## src/rtl/cond_ring_sequencer.sv

```systemverilog
// ---------------------------------------------------------------------------
// cond_ring_sequencer
//
// Ring sequencer over N_STATES steps. Each step waits for its own advance
// condition a[current index] and then moves one position forward or backward
// around the ring. If a step stays enabled without advancing for TIMEOUT
// consecutive cycles, the sequencer parks in FAULT. Only clr or rst leave
// FAULT.
//
// Ports:
//   clk     - system clock, rising edge
//   rst     - asynchronous reset, active-high
//   en      - step enable; state and dwell counter hold while low
//   clr     - synchronous clear back to S0 (clears FAULT), ignores en
//   dir     - 0 = forward (i -> i+1), 1 = reverse (i -> i-1)
//   a       - per-state advance conditions; only a[current index] matters
//   y       - registered index of the current state
//   onehot  - registered one-hot of the current state, all zeros in FAULT
//   wrap    - registered one-cycle pulse on a ring wrap
//   fault   - registered, high while in FAULT
// ---------------------------------------------------------------------------
module cond_ring_sequencer #(
  parameter int N_STATES = 4,
  parameter int TIMEOUT  = 15,
  localparam int W  = ($clog2(N_STATES) < 1) ? 1 : $clog2(N_STATES),
  localparam int CW = ($clog2(TIMEOUT + 1) < 1) ? 1 : $clog2(TIMEOUT + 1)
) (
  input  logic                clk,
  input  logic                rst,
  input  logic                en,
  input  logic                clr,
  input  logic                dir,
  input  logic [N_STATES-1:0] a,
  output logic [W-1:0]        y,
  output logic [N_STATES-1:0] onehot,
  output logic                wrap,
  output logic                fault
);

  // Last ring index; wrap detection compares against this rather than relying
  // on natural overflow, so non-power-of-two rings stay in range.
  localparam logic [W-1:0] LAST_IDX = W'(N_STATES - 1);

  // Dwell count at which the next non-advancing cycle raises FAULT.
  localparam int TMO_M1 = (TIMEOUT > 0) ? (TIMEOUT - 1) : 0;
  localparam logic [CW-1:0] TMO_LAST = CW'(TMO_M1);

  typedef enum logic [0:0] {
    ST_RUN   = 1'b0,
    ST_FAULT = 1'b1
  } mode_t;

  mode_t         mode_r;
  logic [CW-1:0] dwell_r;

  logic          adv_s;
  logic [W-1:0]  next_idx_s;
  logic          wrap_s;
  logic          tmo_hit_s;

  // Decode a ring index into its one-hot pattern.
  function automatic logic [N_STATES-1:0] onehot_of(input logic [W-1:0] idx);
    logic [N_STATES-1:0] res;
    res = {N_STATES{1'b0}};
    for (int i = 0; i < N_STATES; i++) begin
      res[i] = (idx == W'(i));
    end
    return res;
  endfunction

  // Next-step decode: qualifying condition, target index, wrap and timeout hit.
  always_comb begin
    adv_s      = 1'b0;
    next_idx_s = y;
    wrap_s     = 1'b0;
    tmo_hit_s  = 1'b0;

    // onehot mirrors the current index in RUN and is zero in FAULT, so
    // masking a with it selects exactly a[current index].
    adv_s = |(a & onehot);

    if (dir) begin
      if (y == {W{1'b0}}) begin
        next_idx_s = LAST_IDX;
        wrap_s     = 1'b1;
      end else begin
        next_idx_s = y - W'(1);
        wrap_s     = 1'b0;
      end
    end else begin
      if (y == LAST_IDX) begin
        next_idx_s = {W{1'b0}};
        wrap_s     = 1'b1;
      end else begin
        next_idx_s = y + W'(1);
        wrap_s     = 1'b0;
      end
    end

    if (TIMEOUT != 0) begin
      tmo_hit_s = (dwell_r == TMO_LAST);
    end else begin
      tmo_hit_s = 1'b0;
    end
  end

  // Sequencer FSM: priority rst > clr > advance > timeout > hold.
  always_ff @(posedge clk or posedge rst) begin
    if (rst) begin
      mode_r  <= ST_RUN;
      y       <= {W{1'b0}};
      onehot  <= onehot_of({W{1'b0}});
      wrap    <= 1'b0;
      fault   <= 1'b0;
      dwell_r <= {CW{1'b0}};
    end else if (clr) begin
      mode_r  <= ST_RUN;
      y       <= {W{1'b0}};
      onehot  <= onehot_of({W{1'b0}});
      wrap    <= 1'b0;
      fault   <= 1'b0;
      dwell_r <= {CW{1'b0}};
    end else begin
      case (mode_r)
        ST_RUN: begin
          wrap <= 1'b0;
          if (en) begin
            if (adv_s) begin
              y       <= next_idx_s;
              onehot  <= onehot_of(next_idx_s);
              wrap    <= wrap_s;
              dwell_r <= {CW{1'b0}};
            end else if (TIMEOUT != 0) begin
              if (tmo_hit_s) begin
                // y keeps the index of the step that timed out.
                mode_r  <= ST_FAULT;
                fault   <= 1'b1;
                onehot  <= {N_STATES{1'b0}};
                dwell_r <= {CW{1'b0}};
              end else begin
                dwell_r <= dwell_r + CW'(1);
              end
            end else begin
              dwell_r <= {CW{1'b0}};
            end
          end else begin
            // Disabled: everything holds, including the dwell count.
            dwell_r <= dwell_r;
          end
        end
        ST_FAULT: begin
          // Parked until clr or rst; en, dir and a are ignored.
          wrap  <= 1'b0;
          fault <= 1'b1;
        end
        default: begin
          mode_r  <= ST_FAULT;
          fault   <= 1'b1;
          onehot  <= {N_STATES{1'b0}};
          wrap    <= 1'b0;
          dwell_r <= {CW{1'b0}};
        end
      endcase
    end
  end

endmodule

```

## config.mk

```make
export PLATFORM = asap7
export DESIGN_NAME = cond_ring_sequencer
export DESIGN_NICKNAME = d
export VERILOG_FILES = /design/src/rtl/cond_ring_sequencer.sv
export SDC_FILE = /design/constraint.sdc
export NUM_CORES = 1
export LEC_CHECK = 0
export BUFFER_PORTS_ARGS = -buffer_cell BUFx4_ASAP7_75t_R
export CAP_MARGIN = 20
export CORE_MARGIN = 1.5
export CORE_UTILIZATION = 40
export CORNER = BC
export DETAILED_ROUTE_END_ITERATION = 8
export GPL_TIMING_DRIVEN = 1
export SYNTH_ARGS = -nofsm -noshare
export SYNTH_HDL_FRONTEND = slang
export SYNTH_SLANG_ARGS = --single-unit
export TNS_END_PERCENT = 30
```

## constraint.sdc

```tcl
# times in ps, capacitances in fF
create_clock -name clk -period 200 [get_ports clk]
set_input_delay 10 -clock clk [delete_from_list [all_inputs] [get_ports clk]]
set_output_delay 10 -clock clk [all_outputs]
set_load 5 [all_outputs]
```

==> results of run 1 <==
-- worst max-delay path by stage --
stage	cells after the start	to	slack, ps	start
floorplan	4	onehot[2]$_DFFE_PP0P_	49	onehot[1]$_DFFE_PP0P_
global placement	3	onehot[3]$_DFFE_PP0P_	44	mode_r$_DFF_PP0_
detailed placement	3	onehot[3]$_DFFE_PP0P_	44	mode_r$_DFF_PP0_
CTS	3	onehot[3]$_DFFE_PP0P_	41	mode_r$_DFF_PP0_
global route	3	onehot[3]$_DFFE_PP0P_	35	mode_r$_DFF_PP0_
finish	3	onehot[3]$_DFFE_PP0P_	41	mode_r$_DFF_PP0_
-- repair_timing --
action | CTS | global route
hold endpoints to repair | 1 | 0
setup buffers | 0 | 0
hold buffers | 1 | 0
-- cell type report --
class	count	share of cell area
flip-flops and latches	13	0.346
tie cells	13	0.0399
well taps	36	0.0736
repair buffers	17	0.120
multi-input cells	42	0.350
inverters	13	0.0511
clock buffers	4	0.0204
-- per-stage QoR --
stage	instance area, sq um	power [uW]	setup slack [ps]	hold WS (ps)	cells
after floorplan	11.4	177	49.4	13.0	83
after global placement	13.9	198	44.4	29.6	133
after detailed placement	13.9	198	43.7	29.6	133
after CTS	14.3	257	40.8	0.844	138
after global routing	14.3	265	35.5	0.653	138
final	14.3	255	40.8	1.07	138
-- layer usage --
metal | track usage | up-vias | share of wire
M3 | 0.0704 | 30 | 0.49
M5 | 0.0203 | 0 | 0.063
M4 | 0.0139 | 14 | 0.047
M7 | 0 | - | 0
M2 | 0.0793 | 414 | 0.39
M6 | 0 | 0 | 0
M1 | - | 297 | -
-- power groups by stage --
stage	clock, uW	combinational (uW)	sequential, uW
detailed placement	0	98.7	99.1
global route	63.2	103	97.9
CTS	60.2	99.5	97.0
floorplan	0	81.3	95.9
finish	58.8	98.7	97.1
global placement	0	98.9	98.9
-- sequential cells by signal, summed over array words and instances (netlist names) --
signal   flops
y            2
wrap         1
dwell_r      4
mode_r       1
onehot       4
fault        1
-- logic make-up (layout without fill, tap and decap cells) --
| kind of cell | Yosys count | after routing |
|---|---|---|
| flops | 13 | 13 |
| buf+inv | 15 | 34 |
| compound gates | 21 | 21 |
| xor+xnor | 4 | 4 |
| other cells | 1 | 13 |
| simple gates | 17 | 17 |
-- cells in the final DEF, fill, tap and decap left out, drive strengths merged, types with 2 or more instances in the layout --
| cell type | count |
|---|---|
| AND3 | 2 |
| AOI22 | 2 |
| OR3 | 3 |
| AOI21 | 2 |
| OA21 | 2 |
| INV | 13 |
| DFFASRHQN | 13 |
| XOR2 | 3 |
| OR2 | 2 |
| AO21 | 2 |
| AO32 | 5 |
| AND2 | 2 |
| AO221 | 2 |
| OAI21 | 2 |
| AND4 | 2 |
| BUF | 21 |
| TIEHI | 13 |
| NOR2 | 3 |
| NAND2 | 2 |
-- worst max-delay path, cell delays in order (launching register included) --
cell and delay, ps:
DFFASRHQNx1 55, NAND2x1 32, AO32x2 36, AO32x1 22
==> results.toml, run 1 <==
[finish]
seq_area_sq_um = 4.93
multiInputGateArea_sq_um = 4.99
diodes = 0
fin_util = 0.566
drive_above_1_share = 0.392
fillCellCount = 161
finalNetCount = 112
area.growth.synth_to_final_pct = 30.6

[critical_path]
start_kind = "flop"
r2r-end = "onehot[3]$_DFFE_PP0P_"
end_kind = "flop"
worstPathMaxFanout = 6
reg2reg_from = "mode_r$_DFF_PP0_"
critPathArrivalTime_ps = 177
critPathKind = "flop to flop"
r2r_cells = 3
worstPathRequired_ps = 217
reg2reg_slack_ps = 41

[min_path]
hold_class = "input pin to async pin"

[routing]
drc_errors = 0
wl_m4_um = 9
detail_route.iter0.violations = 36
dr.pass1.iters = 4
dr_total_vias = 755
vias_per_cell = 5.47
wire_per_inst_um = 1.38
totalWireLength_um = 190
drtAntennaViolNets = 0
wl_m3_um = 93
drt-m2-wl_um = 74

[die]
dieHeight_um = 8.23
start_util = 0.433
die_area_sq_um = 67.7
num_rows = 18
fp.coreArea_sq_um = 25.2
ioPinCount = 17
die_w_um = 8.23

[synth]
yosysUniqueCellTypes = 30
synth_top_area_cell = "DFFASRHQNx1"
synth.area.top_cells = "DFFASRHQNx1 45%, XOR2x2 4.4%, AO32x1 4.3%"
synth_most_common_cell = "DFFASRHQNx1"
netlist_instances = 71
syn_area_sq_um = 10.9
async_flop_share = 1.00
netlist.area_leader.share = 0.451
synthSimpleGateAreaFrac = 0.142
synth_seq_cells = 13
synth_compound_area_frac = 0.256
synth.avg_cell_area_sq_um = 0.154
ys_seq_area_frac = 0.451
synth_comb_area_leader = "compound AO/OA/AOI/OAI gates"
synth_top_flop_cell = "DFFASRHQNx1"
synth_warnings = 1
yosys.area_share.adder = 0
synth_xor_area_frac = 0.0587
synthTopCellsByCount = "13 x DFFASRHQNx1, 8 x INVx1, 4 x AO32x1, 4 x INVx3"

[placement]
dpl.hpwl_um = 154
io_buffers = 16
gp_congestion = 0.484

[timing]
setup_violations = 0
tns_ps = 0
finalClockSkew_ps = 1.82
period_minus_slack_ps = 159
tightest_slew_ps = 82.7
post-route-period-util = 0.796
drv_slew = 0
max-slew-margin-rel = 0.742
max_freq_mhz = 6280
final_hold_viol_count = 0
rsz0062_at_grt = "false"

[run_status]
status = "complete, no violations"

[power_and_ir_drop]
p_int_uw = 158
peakVddDrop_v = 0.00612
p_leak_uw = 0.00654
pwr-share-seq = 0.381
power.density_nw_per_um2 = 17900
power_switching_uw = 96.1
clkPwrFrac = 0.231
p_sw_frac = 0.378
p_comb_frac = 0.388

[global_routing]
grt_pass1_wl_um = 325
grt_usage = 0.0374
grt_pass1_vias = 746
grt.overflow.total = 0
grt_max_degree = 14

[clocking]
clockBufferDepth = 2
cts_num_sinks = 13
h-tree-depth = 1
clock_latency_ps = 30
cts_buffers = 3
cts_root_buf = "BUFx2"
path_clk_slew_ps = 18
cts_resized = 0
cts_tree = "built"

[job]
max_cap_viol_count = 0
Power figures use the tool's default switching activity.
==> inputs of run 2 (changes only) <==
==> constraint.sdc (replaced) <==
# times in ps, capacitances in fF
create_clock -name clk -period 162 [get_ports clk]
set_input_delay 8.1 -clock clk [delete_from_list [all_inputs] [get_ports clk]]
set_output_delay 8.1 -clock clk [all_outputs]
set_load 5 [all_outputs]
==> results.toml, run 2 (synthesis results as in run 1) <==
[timing]
rsz0062_at_grt = "false"
max-slew-margin-rel = 0.841
final_hold_viol_count = 0
period_minus_slack_ps = 156
setup_violations = 0
max_freq_mhz = 6420
drv_slew = 0
holdWs_ps = 2.19
post-route-period-util = 0.962
finalClockSkew_ps = 2.27
tightest_slew_ps = 50.9
tns_ps = 0

[finish]
fin_util = 0.590
layout_common_cells = "16 x BUFx4, 13 x DFFASRHQNx1, 13 x TIEHIx1"
area.growth.synth_to_final_pct = 36.1
largestRegisters = "dwell_r (4), onehot (4), y (2)"
diodes = 0
fin_area_sq_um = 14.9
finalNetCount = 119
drive_above_1_share = 0.431
final_common_cell = "BUFx4"

[critical_path]
critPathSlowestCell = "DFFASRHQNx1"
worstPathCellList = "AOI21x1, OR4x1, XOR2x2, AND2x2"
critPathKind = "flop to flop"
cp-startpoint = "mode_r$_DFF_PP0_"
reg2reg_from = "mode_r$_DFF_PP0_"
r2r-end = "dwell_r[3]$_DFFE_PP0P_"
start_kind = "flop"
critPathArrivalTime_ps = 174
critPathMaxStageDelay_ps = 55
reg2reg_slack_ps = 6
r2r_cells = 4
worstPathRequired_ps = 180
end_kind = "flop"
path_delay_family = "flip-flops"
path_buf_inv = 0
worstPathMaxFanout = 4

[routing]
drc_errors = 0
dr_total_vias = 775
dr.pass1.iters = 2
detail_route.iter0.violations = 16
drt-m2-wl_um = 79
wl_m4_um = 15
vias_per_cell = 5.34
drtAntennaViolNets = 0
wire_per_inst_um = 1.43
wl_m3_um = 100
totalWireLength_um = 208

[global_routing]
grt_usage = 0.0407
grt.overflow.total = 0
grt_max_degree = 10
grt_pass1_wl_um = 348
grt_pass1_vias = 743

[clocking]
h-tree-depth = 1
cts_num_sinks = 13
path_clk_slew_ps = 18
clock_latency_ps = 31
clockBufferDepth = 2
cts_resized = 0
cts_tree = "built"
cts_root_buf = "BUFx2"
cts_buffers = 3

[min_path]
hold_class = "input pin to async pin"

[placement]
place_area_sq_um = 14.4
dpl.hpwl_um = 172
io_buffers = 16
gp_congestion = 0.466

[power_and_ir_drop]
power.density_nw_per_um2 = 22100
p_leak_uw = 0.00723
peakVddDrop_v = 0.00733
power_uw = 328

[die]
dieHeight_um = 8.23
die_w_um = 8.23
start_util = 0.433
fp.coreArea_sq_um = 25.2
num_rows = 18
die_area_sq_um = 67.7
ioPinCount = 17

[job]
max_cap_viol_count = 0

[run_status]
status = "complete, no violations"
run 2: cell count changes in the layout (fill, tap and decap cells not counted):
| cell | before | now |
|---|---|---|
| BUFx3 | 0 | 6 |
| BUFx2 | 5 | 6 |
run 2: per-stage QoR:
stage	cells	worst slack (ps)
floorplan	83	11.4
global placement	139	11.4
detailed placement	139	9.35
CTS	145	6.24
global route	145	2.27
finish	145	6.14
run 2: worst min-delay path: cells and delay by family:
family	cells	cell delay, ps
buffers and inverters	3	47
run 2: worst max-delay path by stage:
stage / to / slack (ps) / cells after the start
floorplan: onehot[2]$_DFFE_PP0P_ / 11 / 4
global placement: dwell_r[3]$_DFFE_PP0P_ / 11 / 4
detailed placement: dwell_r[3]$_DFFE_PP0P_ / 9 / 4
CTS: dwell_r[3]$_DFFE_PP0P_ / 6 / 4
global route: dwell_r[3]$_DFFE_PP0P_ / 2 / 4
finish: dwell_r[3]$_DFFE_PP0P_ / 6 / 4
run 2: cell type report:
type                    count  area (sq um)
flip-flops and latches     13          4.93
inverters                  13         0.729
multi-input cells          42          4.99
tie cells                  13         0.569
clock buffers               4         0.292
well taps                  36          1.05
fillers                   135          10.3
repair buffers             24          2.30
run 2: where the power goes:
part           internal, uW  leakage [uW]  switching (uW)
registers               103       0.00136            12.5
logic                  70.1       0.00570            70.4
clock network          32.8      0.000174            39.2
total                   206       0.00723             122
run 2: what timing repair did:
item                      4_1_cts  5_1_grt
setup buffers                   0        0
hold endpoints to repair        7        0
hold buffers                    2        0
run 2: routing by layer:
layer	vias up	part of all wire	global-route usage
M4	13	0.072	0.0163
M5	0	0.058	0.0178
M6	0	0	0
M2	414	0.38	0.0825
M1	311	-	-
M7	-	0	0
M3	37	0.48	0.0824
==> inputs of run 3 (changes only) <==
--- a/config.mk
+++ b/config.mk
@@ -7,11 +7,15 @@
 export LEC_CHECK = 0
 export BUFFER_PORTS_ARGS = -buffer_cell BUFx4_ASAP7_75t_R
 export CAP_MARGIN = 20
+export CELL_PAD_IN_SITES_DETAIL_PLACEMENT = 0
+export CELL_PAD_IN_SITES_GLOBAL_PLACEMENT = 1
 export CORE_MARGIN = 1.5
 export CORE_UTILIZATION = 40
 export CORNER = BC
 export DETAILED_ROUTE_END_ITERATION = 8
 export GPL_TIMING_DRIVEN = 1
+export PLACE_DENSITY_LB_ADDON = 0.1
+export SLEW_MARGIN = 5
 export SYNTH_ARGS = -nofsm -noshare
 export SYNTH_HDL_FRONTEND = slang
 export SYNTH_SLANG_ARGS = --single-unit
==> results.toml, run 3 (synthesis results as in run 1) <==
[critical_path]
end_kind = "flop"
critPathKind = "flop to flop"
worstPathRequired_ps = 180
critPathArrivalTime_ps = 176
start_kind = "flop"
worstPathMaxFanout = 4

[power_and_ir_drop]
p_sw_frac = 0.376
p_comb_frac = 0.427
clkPwrFrac = 0.224
pwr-share-seq = 0.349
p_int_uw = 206
power.density_nw_per_um2 = 22200
peakVddDrop_v = 0.0100
p_leak_uw = 0.00723
power_switching_uw = 124

[finish]
largestRegisters = "dwell_r (4), onehot (4), y (2)"
layout_common_cells = "16 x BUFx4, 13 x DFFASRHQNx1, 13 x TIEHIx1"
diodes = 0
final_common_cell = "BUFx4"
drive_above_1_share = 0.431
area.growth.synth_to_final_pct = 36.1
finalNetCount = 119
fin_area_sq_um = 14.9

[timing]
post-route-period-util = 0.976
tns_ps = 0
finalClockSkew_ps = 2.19
tightest_slew_ps = 50.6
period_minus_slack_ps = 158
rsz0062_at_grt = "false"
setup_violations = 0
max_freq_mhz = 6330
final_hold_viol_count = 0
max-slew-margin-rel = 0.842
drv_slew = 0

[routing]
drc_errors = 0
detail_route.iter0.violations = 18
wire_per_inst_um = 1.47
vias_per_cell = 5.45
drtAntennaViolNets = 0
dr_total_vias = 790
dr.pass1.iters = 2
totalWireLength_um = 213

[placement]
place_area_sq_um = 14.4
gp_congestion = 0.466
dpl.hpwl_um = 175
io_buffers = 16

[die]
die_w_um = 8.23
ioPinCount = 17
dieHeight_um = 8.23
num_rows = 18
fp.coreArea_sq_um = 25.2
die_area_sq_um = 67.7
start_util = 0.433

[clocking]
postCtsSetupBuffers = 0
path_clk_slew_ps = 18
clock_latency_ps = 31
h-tree-depth = 1
cts_root_buf = "BUFx2"
cts_resized = 0
cts_num_sinks = 13
clockBufferDepth = 2
cts_tree = "built"
cts_buffers = 3
cts_hold_buf = 2

[global_routing]
grt_pass1_vias = 766
grt.overflow.total = 0
grt_max_degree = 10
grt_usage = 0.0410
grt_pass1_wl_um = 348

[run_status]
status = "complete, no violations"

[min_path]
hold_class = "input pin to async pin"

[job]
max_cap_viol_count = 0
## run 3: cell counts in the layout (fill, tap and decap cells not counted)
Identical to the previous run, type by type.
## run 3: area by class of cell
type | count | area [sq um]
flip-flops and latches | 13 | 4.93
tie cells | 13 | 0.569
clock buffers | 4 | 0.292
well taps | 36 | 1.05
fillers | 142 | 10.3
multi-input cells | 42 | 4.99
inverters | 13 | 0.729
repair buffers | 24 | 2.30
## run 3: metrics by stage
stage	setup slack [ps]	hold slack, ps	total power [uW]	util	instances
floorplan	11.4	11.1	219	-	83
global placement	10.8	22.3	257	0.572	139
detailed placement	7.89	22.6	258	0.572	139
CTS	3.95	1.14	331	0.590	145
global route	2.04	0.198	342	0.590	145
finish	3.97	1.42	330	0.590	145
## run 3: worst max-delay path, cell delays in order (launching register included)
cell and delay [ps]:
DFFASRHQNx1 55, AOI21x1 16, OR4x1 32, XOR2x2 26, AND2x2 14
## run 3: layer usage
layer / global-route usage / wire [um] / part of all wire
M5: 0.0209 / 14 / 0.066
M7: 0 / 0 / 0
M3: 0.0838 / 106 / 0.50
M4: 0.0145 / 13 / 0.061
M2: 0.0813 / 78 / 0.37
M6: 0 / 0 / 0
## run 3: final timing paths
| path | start | end | slack, ps | cells past startpoint |
|---|---|---|---|---|
| worst max register to register | mode_r$_DFF_PP0_ | dwell_r[3]$_DFFE_PP0P_ | 4 | 4 |
| worst min-delay path | rst | dwell_r[0]$_DFFE_PP0P_ | 1 | 3 |
| worst max-delay path | mode_r$_DFF_PP0_ | dwell_r[3]$_DFFE_PP0P_ | 4 | 4 |
| min in group clk | clr | mode_r$_DFF_PP0_ | 5 | 3 |
| worst min register to register | mode_r$_DFF_PP0_ | mode_r$_DFF_PP0_ | 48 | 1 |
| max in group asynchronous | rst | wrap$_DFF_PP0_ | 120 | 4 |
## run 3: power by group through the flow
stage          combinational, uW  clock [uW]  sequential [uW]
2_1_floorplan                100           0              118
6_report                     141        73.8              115
3_5_place_dp                 140           0              118
3_3_place_gp                 139           0              117
5_1_grt                      147        79.3              116
4_1_cts                      141        74.4              115
